`src/rtl/flash_mode_ctrl.sv`:
```
// Chip-select policy for a no-MISO dual-flash mux: sniffs host SPI opcodes,
// applies MAIN/SECONDARY/MIRROR/AUTO mode with fault failover, counts transactions.
module flash_mode_ctrl #(
    parameter int CNT_W       = 16,
    parameter int ARM_TIMEOUT = 4096
) (
    input  logic             clk,
    input  logic             rst,
    input  logic             h_clk,
    input  logic             h_cs_n,
    input  logic             h_mosi,
    input  logic [1:0]       cfg_mode,
    input  logic             main_fail,
    input  logic             sec_fail,
    output logic             sel0,
    output logic             sel1,
    output logic             txn_done,
    output logic             txn_is_write,
    output logic [7:0]       last_opcode,
    output logic             armed,
    output logic [CNT_W-1:0] wr_count,
    output logic [CNT_W-1:0] rd_count
);

    typedef enum logic [1:0] {IDLE, OPCODE, DATA} state_t;

    localparam logic [1:0] MODE_MAIN   = 2'b00;
    localparam logic [1:0] MODE_SEC    = 2'b01;
    localparam logic [1:0] MODE_MIRROR = 2'b10;
    localparam logic [1:0] MODE_AUTO   = 2'b11;

    localparam int IW = (ARM_TIMEOUT > 1) ? $clog2(ARM_TIMEOUT + 1) : 1;
    localparam logic [IW-1:0] ARM_LAST = IW'((ARM_TIMEOUT > 0) ? ARM_TIMEOUT - 1 : 0);

    function automatic logic is_write_op(input logic [7:0] op);
        case (op)
            8'h06, 8'h04, 8'h01, 8'h02, 8'h20,
            8'h52, 8'hD8, 8'h60, 8'hC7: is_write_op = 1'b1;
            default:                    is_write_op = 1'b0;
        endcase
    endfunction

    // Two-flop synchronizers plus one history flop each for edge detection
    logic [1:0] cs_sync, hclk_sync, mosi_sync;
    logic       cs_prev, hclk_prev;

    always_ff @(posedge clk or posedge rst) begin
        if (rst) begin
            cs_sync   <= 2'b11;
            hclk_sync <= 2'b00;
            mosi_sync <= 2'b00;
            cs_prev   <= 1'b1;
            hclk_prev <= 1'b0;
        end else begin
            cs_sync   <= {cs_sync[0], h_cs_n};
            hclk_sync <= {hclk_sync[0], h_clk};
            mosi_sync <= {mosi_sync[0], h_mosi};
            cs_prev   <= cs_sync[1];
            hclk_prev <= hclk_sync[1];
        end
    end

    logic cs_s, mosi_s, cs_fall, cs_rise, hclk_rise;
    assign cs_s      = cs_sync[1];
    assign mosi_s    = mosi_sync[1];
    assign cs_fall   = cs_prev & ~cs_s;
    assign cs_rise   = ~cs_prev & cs_s;
    assign hclk_rise = hclk_sync[1] & ~hclk_prev;

    // Sniffer FSM
    state_t     state_q, state_d;
    logic [3:0] bit_cnt_q, bit_cnt_d;
    logic [7:0] shift_q, shift_d;
    logic       done_d;

    always_ff @(posedge clk or posedge rst) begin
        if (rst) begin
            state_q   <= IDLE;
            bit_cnt_q <= 4'd0;
            shift_q   <= 8'h00;
        end else begin
            state_q   <= state_d;
            bit_cnt_q <= bit_cnt_d;
            shift_q   <= shift_d;
        end
    end

    // Once 8 bits are in, the shift register is frozen and serves as the opcode latch
    always_comb begin
        state_d   = state_q;
        bit_cnt_d = bit_cnt_q;
        shift_d   = shift_q;
        done_d    = 1'b0;
        case (state_q)
            IDLE: begin
                if (cs_fall) begin
                    bit_cnt_d = 4'd0;
                    shift_d   = 8'h00;
                    state_d   = OPCODE;
                end
            end
            OPCODE: begin
                if (cs_rise) begin
                    state_d = IDLE;
                end else if (hclk_rise) begin
                    shift_d   = {shift_q[6:0], mosi_s};
                    bit_cnt_d = bit_cnt_q + 4'd1;
                    if (bit_cnt_q == 4'd7)
                        state_d = DATA;
                end
            end
            DATA: begin
                if (cs_rise) begin
                    done_d  = 1'b1;
                    state_d = IDLE;
                end
            end
            default: state_d = IDLE;
        endcase
    end

    // Classification and statistics
    always_ff @(posedge clk or posedge rst) begin
        if (rst) begin
            txn_done     <= 1'b0;
            txn_is_write <= 1'b0;
            last_opcode  <= 8'h00;
            wr_count     <= '0;
            rd_count     <= '0;
        end else begin
            txn_done <= done_d;
            if (done_d) begin
                last_opcode  <= shift_q;
                txn_is_write <= is_write_op(shift_q);
                if (is_write_op(shift_q)) begin
                    if (wr_count != {CNT_W{1'b1}})
                        wr_count <= wr_count + 1'b1;
                end else begin
                    if (rd_count != {CNT_W{1'b1}})
                        rd_count <= rd_count + 1'b1;
                end
            end
        end
    end

    // WREN arm with idle expiry; reacts to the registered classification
    logic [IW-1:0] idle_cnt;

    always_ff @(posedge clk or posedge rst) begin
        if (rst) begin
            armed    <= 1'b0;
            idle_cnt <= '0;
        end else if (cfg_mode != MODE_AUTO) begin
            armed    <= 1'b0;
            idle_cnt <= '0;
        end else if (txn_done && last_opcode == 8'h06) begin
            armed    <= 1'b1;
            idle_cnt <= '0;
        end else if (txn_done && txn_is_write) begin
            armed    <= 1'b0;
            idle_cnt <= '0;
        end else if (cs_fall) begin
            idle_cnt <= '0;
        end else if (armed && state_q == IDLE && ARM_TIMEOUT != 0) begin
            if (idle_cnt == ARM_LAST) begin
                armed    <= 1'b0;
                idle_cnt <= '0;
            end else begin
                idle_cnt <= idle_cnt + IW'(1);
            end
        end
    end

    // Target select {sel1,sel0}, fault override last
    logic [1:0] target;

    always_comb begin
        target = 2'b01;
        case (cfg_mode)
            MODE_MAIN:   target = 2'b01;
            MODE_SEC:    target = 2'b10;
            MODE_MIRROR: target = 2'b11;
            default:     target = armed ? 2'b11 : 2'b01;
        endcase
        if (main_fail && sec_fail)
            target = 2'b00;
        else if (main_fail)
            target = 2'b10;
        else if (sec_fail)
            target = 2'b01;
    end

    // Selects only move on an idle bus so a transaction never sees a switch
    always_ff @(posedge clk or posedge rst) begin
        if (rst) begin
            sel0 <= 1'b1;
            sel1 <= 1'b0;
        end else if (cs_s && state_q == IDLE) begin
            sel0 <= target[0];
            sel1 <= target[1];
        end
    end

endmodule

```
`config.mk`:
```
export PLATFORM = ihp-sg13g2
export DESIGN_NAME = flash_mode_ctrl
export DESIGN_NICKNAME = d
export VERILOG_FILES = /design/src/rtl/flash_mode_ctrl.sv
export SDC_FILE = /design/constraint.sdc
export NUM_CORES = 1
export LEC_CHECK = 0
export ABC_CLOCK_PERIOD_IN_PS = 5360
export BUFFER_PORTS_ARGS = -buffer_cell sg13g2_buf_2
export CAP_MARGIN = 30
export CORE_MARGIN = 22
export CORE_UTILIZATION = 50
export DETAILED_ROUTE_END_ITERATION = 10
export PLACE_DENSITY_LB_ADDON = 0.25
export SKIP_LAST_GASP = 1
export SLEW_MARGIN = 10
export SYNTH_ARGS = -nofsm -noshare
export SYNTH_HDL_FRONTEND = slang
export SYNTH_SLANG_ARGS = --single-unit
```
`constraint.sdc`:
```
create_clock -name clk -period 5.36 [get_ports clk]
set_input_delay 0.804 -clock clk [delete_from_list [all_inputs] [get_ports clk]]
set_output_delay 0.804 -clock clk [all_outputs]
set_load 0.005 [all_outputs]
```
==> results.ini, run 1 <==
[placed_design]
dp_hpwl_um = 8100
post-place-ws_ns = 3.45
portBuffers = 53
gp_congestion = 0.542

[power]
power_mw = 1.25
leakagePower_nw = 381
power_density_nw_per_um2 = 166
peakVddDrop_uv = 1710

[synthesis]
synthesis.area_per_instance_um2 = 19.3
seq_area_frac_synth_pct = 59.4
netlist_instances = 342
yosys-top-cells-area = dfrbpq_1 (59%), xnor2_1 (6.2%), mux2_1 (3.6%)
synth_top_area_share_pct = 59.4
synth-xor-area-share_pct = 8.37
syn_area_um2 = 6590
ys_warn_count = 1
synth.ff_latch_count = 80
synth.distinct_cells = 30
synth-simple-area-share_pct = 19.7
synth_mux_area_share_pct = 3.58
synth_comb_area_leader = simple AND/OR/NAND/NOR gates
synth_fp_nets = 351
synth_compound_area_share_pct = 5.11
yosysTopAreaCell = dfrbpq_1

[clock_tree]
h-tree-depth = 4
ctsHoldBuffers = 0
cts_tree = built
root_buffer = buf_4
cts_buffers = 17
cts_num_sinks = 80
cts_resized = 0
postCtsSetupBuffers = 0
cts_buffer_depth = 2
path_clk_slew_ns = 0.03
clk_latency_ns = 0.34

[setup_path]
reg2reg_slack_ns = 3.70
reg2reg_from = shift_q[0]
start_kind = flip-flop
crit_path_end_kind = flip-flop
reg2regPathDepth = 9
timing.rr.end = rd_count[14]
cp_max_fo = 8
path_class = reg2reg
critPathArrivalTime_ns = 1.88
crit_required_ns = 5.58

[timing]
drv_fanout = 1
hold_viol_final = 0
max_freq_mhz = 602
tightest_slew_ns = 0.421
rsz0062_at_grt = false
slew_headroom_pct = 83.2
finalCriticalPeriod_ns = 1.66
finalSetupViolCount = 0
clock_skew_ns = 0.00443
timing.final.crit_share_pct = 31.0
tns_ns = 0
drv_slew = 0
worst_slack_ns = 3.70

[die]
start_util_pct = 50.7
core_region_area_um2 = 13000
chipWidth_um = 159
die_area_um2 = 25200
io_pins = 54
die_h_um = 159
rows = 30
taps = 0

[hold_path]
holdPathStages = 0
hold_end = mosi_sync[1]
hold_class = reg2reg
min_from = mosi_sync[0]

[route]
drc = 0
wire_per_inst_um = 24.9
first_pass_iters = 4
dr_total_vias = 2621
viasPerCell = 6.17
drt-initial-drc-count = 177
drt-total-wl_um = 10600
drtAntennaViolNets = 0

[grt]
antenna_found_initial = 0
grt_pass1_wl_um = 17200
overflow = 0
grt_pass1_vias = 2724
grtUsageTotal_pct = 5.95
grt_start_max_net_pins = 17

[run_status]
outcome = finished, violations left
violations = fanout limit

[cells_and_area]
diodes = 0
final_nets = 436
area_delta_synth_final_pct = 14.1
drive_above_1_share_pct = 17.6
nFillCells = 697

[run]
cap_violations = 0

[synthesized netlist by cell type]
library cell,instances
nand2b_1,6
buf_8,1
nand3_1,17
buf_2,1
nor2b_1,13
xor2_1,10
buf_1,4
nand4_1,14
xnor2_1,28
and3_1,3
a22oi_1,9
nor2_1,25
or3_1,2
inv_1,25
a21o_1,2
nor3_2,1
dfrbpq_1,80
o21ai_1,16
nor2_2,3
nand2_1,21
nor4_1,8
mux2_1,13
or2_1,4
and4_1,4
a221oi_1,1
nor3_1,13
buf_4,3
inv_4,1
and2_1,8
a21oi_1,6
[layout by cell type (no fill, tap or decap), types with 10 or more instances in the layout]
cell / Yosys / final
nor2b_1: 13 / 13
nor2_1: 25 / 25
buf_2: 1 / 53
buf_1: 4 / 22
nand4_1: 14 / 14
dfrbpq_1: 80 / 80
o21ai_1: 16 / 16
nand3_1: 17 / 17
xor2_1: 10 / 10
inv_1: 25 / 25
buf_8: 1 / 16
nand2_1: 21 / 21
xnor2_1: 28 / 28
nor3_1: 13 / 13
mux2_1: 13 / 13
[metrics by stage]
stage	util [%]	std cells	hold slack, ns	instance area, µm²
after floorplan	-	342	0.184	6590
after global placement	54.8	408	0.186	7130
after detailed placement	54.8	408	0.185	7130
after CTS	57.8	425	0.192	7520
after global routing	57.8	425	0.198	7520
final	57.8	425	0.193	7520
[flip-flops by register name, indices dropped and copies added, names as in the netlist, 2 cells and up]
register     cells
rd_count        16
wr_count        16
idle_cnt        13
last_opcode      8
shift_q          8
bit_cnt_q        4
cs_sync          2
hclk_sync        2
mosi_sync        2
state_q          2
[how the worst max path moves through the flow]
stage | to | from | cells past startpoint
finish | rd_count[14] | shift_q[0] | 9
floorplan | armed | rst | 1
global route | rd_count[11] | shift_q[0] | 9
global placement | last_opcode[2] | rst | 6
detailed placement | bit_cnt_q[2] | rst | 6
CTS | rd_count[14] | shift_q[0] | 9
[critical path, cell delays in order, from the launching register on]
cell	delay, ns
dfrbpq_1	0.21
buf_1	0.16
or2_1	0.11
o21ai_1	0.08
a22oi_1	0.17
o21ai_1	0.13
buf_1	0.15
buf_1	0.16
nor4_1	0.17
mux2_1	0.20
[final cells by class]
| type | count | area [µm²] | area share [%] |
|---|---|---|---|
| Sequential cell | 80 | 3920 | 52.1 |
| Clock buffer | 17 | 392 | 5.21 |
| Inverter | 26 | 147 | 1.95 |
| Multi-Input combinational cell | 227 | 2420 | 32.2 |
| Timing Repair Buffer | 75 | 640 | 8.52 |
[where the power goes]
part           total (mW)  switching [mW]  internal [mW]
Sequential          0.836          0.0108          0.825
Clock               0.369           0.144          0.225
Combinational      0.0437          0.0267         0.0170
[layer usage]
layer,track usage [%],wire (µm)
Metal3,9.87,4980
Metal5,0,0
Metal2,14.5,5510
Metal4,0,97
[logic make-up (layout without fill, tap and decap cells)]
kind of cell	Yosys count	count (layout)
compound gates	34	34
simple gates	142	142
mux	13	13
flops	80	80
buf+inv	35	118
xor+xnor	38	38
Note: power is estimated with default switching activity, not from simulation.
==> inputs of run 2 (changes only) <==
ABC_CLOCK_PERIOD_IN_PS = 1400   (was 5360)
clock period = 1.4 ns   (was 5.36 ns; I/O delays follow)
==> results.ini, run 2 (synthesis results as in run 1) <==
[clock_tree]
cts_num_sinks = 80
root_buffer = buf_4
clk_latency_ns = 0.33
cts_buffer_depth = 2
cts_buffers = 17
cts_tree = built
path_clk_slew_ns = 0.03
h-tree-depth = 4

[setup_path]
crit_path_end_kind = flip-flop
cp-endpoint = wr_count[3]
crit_buf_inv = 2
reg2regPathDepth = 8
reg2reg_from = shift_q[7]
start_kind = flip-flop
cp-startpoint = shift_q[7]
crit_cells = 8
crit_top_cell = nand4_1
timing.rr.end = wr_count[3]
cp_top_family = simple AND/OR/NAND/NOR gates
reg2reg_slack_ns = 0.04
crit_required_ns = 1.62
slowest_stage = dfrbpq_2
cp_max_fo = 7
critPathMaxStageDelay_ns = 0.20
critPathArrivalTime_ns = 1.58
path_class = reg2reg
crit_chain = buf_1, nand4_1, o21ai_1, a22oi_1, nor3_2, buf_2, nand4_1, xnor2_1

[cells_and_area]
final_cell_mix = dfrbpq_1 (75), buf_2 (61), buf_1 (36), xnor2_1 (28), nor2_1 (25)
nFillCells = 671
reg_top3 = rd_count (16), wr_count (16), idle_cnt (13)
final_common_cell = dfrbpq_1
stdcell_area_um2 = 7790
final_nets = 461
post-route-util_pct = 59.9
drive_above_1_share_pct = 20.4
stdcell_count = 450
area_delta_synth_final_pct = 18.1
diodes = 0

[grt]
grt_pass1_wl_um = 16900
grt_start_max_net_pins = 17
overflow = 0
antenna_found_initial = 0
grtUsageTotal_pct = 5.88
grt_pass1_vias = 2788

[route]
drtAntennaViolNets = 0
viasPerCell = 5.86
drt-initial-drc-count = 125
drt-total-wl_um = 10600
wire_per_inst_um = 23.5
dr_total_vias = 2636
drc = 0
first_pass_iters = 4

[timing]
clock_skew_ns = 0.00357
timing.final.crit_share_pct = 97.4
worst_slack_ns = 0.0357
drv_slew = 0
finalCriticalPeriod_ns = 1.36
hold_viol_final = 0
finalSetupViolCount = 0
max_freq_mhz = 733
drv_fanout = 1
rsz0062_at_grt = true
tightest_slew_ns = 0.292
tns_ns = 0
slew_headroom_pct = 88.3

[die]
chipWidth_um = 159
rows = 30
taps = 0
die_h_um = 159
io_pins = 54
core_region_area_um2 = 13000
die_area_um2 = 25200
start_util_pct = 50.7

[power]
peakVddDrop_uv = 7870
power_density_nw_per_um2 = 615
leakagePower_nw = 370

[placed_design]
gp_congestion = 0.538
dp_hpwl_um = 8030
post-place-ws_ns = 0.0240
placed_cell_area_um2 = 7240
portBuffers = 53
dp_cells = 423

[run_status]
violations = fanout limit
outcome = finished, violations left

[run]
cap_violations = 0

[hold_path]
hold_class = in2reg

## run 2: cell count changes in the layout (fill, tap and decap cells not counted)
cell	change
buf_2	+8
dlygate4sd3_1	+3
inv_2	+1
dfrbpq_1	-5
nor4_1	-3
inv_1	-1
nor4_2	+3
dfrbpq_2	+5
buf_1	+14
## run 2: repair_timing
item | in CTS | in global routing
endpoints found under the setup margin | 1 | 27
hold buffers | 3 | 0
endpoints found under the hold margin | 3 | 0
pin swaps | 0 | 7
resized for setup | 1 | 13
setup buffers | 0 | 7
## run 2: report_power, final
group | switching, mW | internal (mW)
clock network | 0.551 | 0.860
logic | 0.105 | 0.0734
registers | 0.0384 | 3.16
total | 0.695 | 4.10
## run 2: worst min-delay path by stage
stage               cells past startpoint           end  slack, ns    startpoint
floorplan                               0    cs_sync[1]       0.18    cs_sync[0]
global placement                        0  hclk_sync[1]       0.18  hclk_sync[0]
detailed placement                      0  hclk_sync[1]       0.18  hclk_sync[0]
CTS                                     3         armed       0.05   cfg_mode[1]
global route                            3         armed       0.04   cfg_mode[1]
finish                                  3         armed       0.06   cfg_mode[1]
## run 2: metal layers
metal / GRT usage, % / wire length [µm] / up-vias
Metal4: 0 / 138 / 0
Metal1: - / - / 1447
Metal2: 14.2 / 5510 / 1158
Metal5: 0 / 0 / -
Metal3: 9.79 / 4930 / 31
## run 2: cell type report
class,count,area [µm²],share of cell area [%]
Clock buffer,17,392,5.03
Inverter,26,149,1.91
Sequential cell,80,3930,50.4
Timing Repair Buffer,100,864,11.1
Multi-Input combinational cell,227,2450,31.5
## run 2: worst reg2reg max path, stage by stage, from the launching register on
cell and delay [ns]:
dfrbpq_2 0.20, buf_1 0.09, nand4_1 0.14, o21ai_1 0.08, a22oi_1 0.15, nor3_2 0.16, buf_2 0.16, nand4_1 0.15
xnor2_1 0.11
## run 2: per-stage QoR
step	power [mW]	hold WS, ns
2_1_floorplan	3.34	0.184
3_3_place_gp	3.40	0.185
3_5_place_dp	3.40	0.184
4_1_cts	4.83	0.0494
5_1_grt	4.94	0.0443
6_report	4.79	0.0607
==> inputs of run 3 (changes only) <==
SETUP_SLACK_MARGIN = 0.4   (was not set)
==> results.ini, run 3 (synthesis results as in run 1) <==
[route]
dr_wl_metal4_um = 301
drt-total-wl_um = 12300
dr_total_vias = 2970
first_pass_iters = 4
drt-initial-drc-count = 174
wl_metal3_um = 5160
drtAntennaViolNets = 0
drc = 0
route.layer.metal2.wl_um = 6850
wire_per_inst_um = 23.7
viasPerCell = 5.72

[grt]
grt_pass1_vias = 3036
grt_start_max_net_pins = 17
antenna_found_initial = 0
grt_pass1_wl_um = 19700
overflow = 0
grtUsageTotal_pct = 6.81

[die]
io_pins = 54
rows = 30
start_util_pct = 50.7
core_region_area_um2 = 13000
die_h_um = 159
chipWidth_um = 159
taps = 0
die_area_um2 = 25200

[power]
leakagePower_nw = 328
power_density_nw_per_um2 = 578
peakVddDrop_uv = 7150

[setup_path]
crit_buf_inv = 2
path_class = reg2reg
critPathMaxStageDelay_ns = 0.26
cp_max_fo = 7
crit_required_ns = 1.61
reg2reg_from = shift_q[7]
start_kind = flip-flop
critPathArrivalTime_ns = 1.69
slowest_stage = o21ai_1
crit_chain = or2_1, a221oi_1, a22oi_1, o21ai_1, buf_8, buf_1, nor4_2, mux2_1
crit_path_end_kind = flip-flop
cp-startpoint = shift_q[7]
cp_top_family = compound AO/OA/AOI/OAI gates

[run]
cap_violations = 0

[timing]
worst_slack_ns = -0.0731
hold_viol_final = 0
max_freq_mhz = 679
finalSetupViolCount = 16
finalCriticalPeriod_ns = 1.47
clock_skew_ns = 0.00493
drv_slew = 0
timing.final.crit_share_pct = 105
tightest_slew_ns = 0.262
tns_ns = -0.766
rsz0062_at_grt = true
slew_headroom_pct = 89.6
drv_fanout = 1

[cells_and_area]
final_cell_mix = buf_1 (89), buf_2 (69), dfrbpq_1 (55), xnor2_1 (28), dfrbpq_2 (25)
stdcell_count = 519
nFillCells = 614
area_delta_synth_final_pct = 31.7
diodes = 0
drive_above_1_share_pct = 31.4
stdcell_area_um2 = 8680
reg_top3 = rd_count (16), wr_count (16), idle_cnt (13)
final_nets = 515
final_common_cell = buf_1

[placed_design]
placed_cell_area_um2 = 7420
portBuffers = 53
gp_congestion = 0.532
dp_hpwl_um = 8350
dp_cells = 418

[clock_tree]
h-tree-depth = 4
root_buffer = buf_4
cts_tree = built
cts_buffer_depth = 2
cts_num_sinks = 80
cts_buffers = 17
path_clk_slew_ns = 0.04
clk_latency_ns = 0.33

[run_status]
outcome = finished, violations left
violations = fanout limit, setup timing

[hold_path]
min_from = cfg_mode[1]
hold_class = in2reg

==> run 3: layout make-up <==
class | instances | area [µm²] | area share [%]
clock buffer | 32 | 501 | 5.77
inverter | 26 | 154 | 1.78
multi-input combinational | 227 | 2650 | 30.5
sequential | 80 | 3960 | 45.7
timing repair buffer | 154 | 1410 | 16.3
==> run 3: metrics by stage <==
step / util, % / power [mW] / hold WS (ns) / setup WS [ns]
5_1_grt: 66.7 / 5.16 / 0.0579 / -0.134
3_3_place_gp: 57.1 / 3.40 / 0.184 / 0.116
6_report: 66.7 / 5.01 / 0.0737 / -0.0731
3_5_place_dp: 57.1 / 3.41 / 0.185 / 0.0372
2_1_floorplan: - / 3.34 / 0.184 / 0.198
4_1_cts: 65.0 / 5.03 / 0.0567 / 0.0380
==> run 3: timing repair <==
item                                    CTS  global route
resized for setup                        35            20
gates cloned                              0             0
pin swaps                                37            23
endpoints found under the setup margin   56            62
hold buffers                              3             0
hold endpoints to repair                  3             0
setup buffers                            46            20
==> run 3: power by group <==
part | internal (mW) | switching, mW | total, mW
clock network | 0.980 | 0.610 | 1.59
registers | 3.17 | 0.0446 | 3.21
logic | 0.0933 | 0.121 | 0.214
==> run 3: worst paths after layout <==
| path | slack (ns) | end | cells past startpoint |
|---|---|---|---|
| worst max-delay path | -0.07 | rd_count[14] | 8 |
| worst min-delay path | 0.07 | armed | 3 |
| worst max register to register | -0.07 | rd_count[14] | 8 |
| worst min register to register | 0.19 | mosi_sync[1] | 0 |
| max in group asynchronous | 0.87 | idle_cnt[10] | 4 |
| min in group asynchronous | 0.09 | rd_count[8] | 2 |
==> run 3: per-layer routing <==
metal   share of wire (%)  up-vias  track usage, %
Metal4                2.4        3          0.0717
Metal3                 42       61            10.4
Metal1                  -     1574               -
Metal2                 56     1332            17.7
Metal5              0.057        -               0
==> run 3: worst reg2reg max path, stage by stage, from the launching register on <==
cell and delay [ns]:
dfrbpq_2 0.21, or2_1 0.12, a221oi_1 0.18, a22oi_1 0.19, o21ai_1 0.26, buf_8 0.15
buf_1 0.08, nor4_2 0.04, mux2_1 0.13
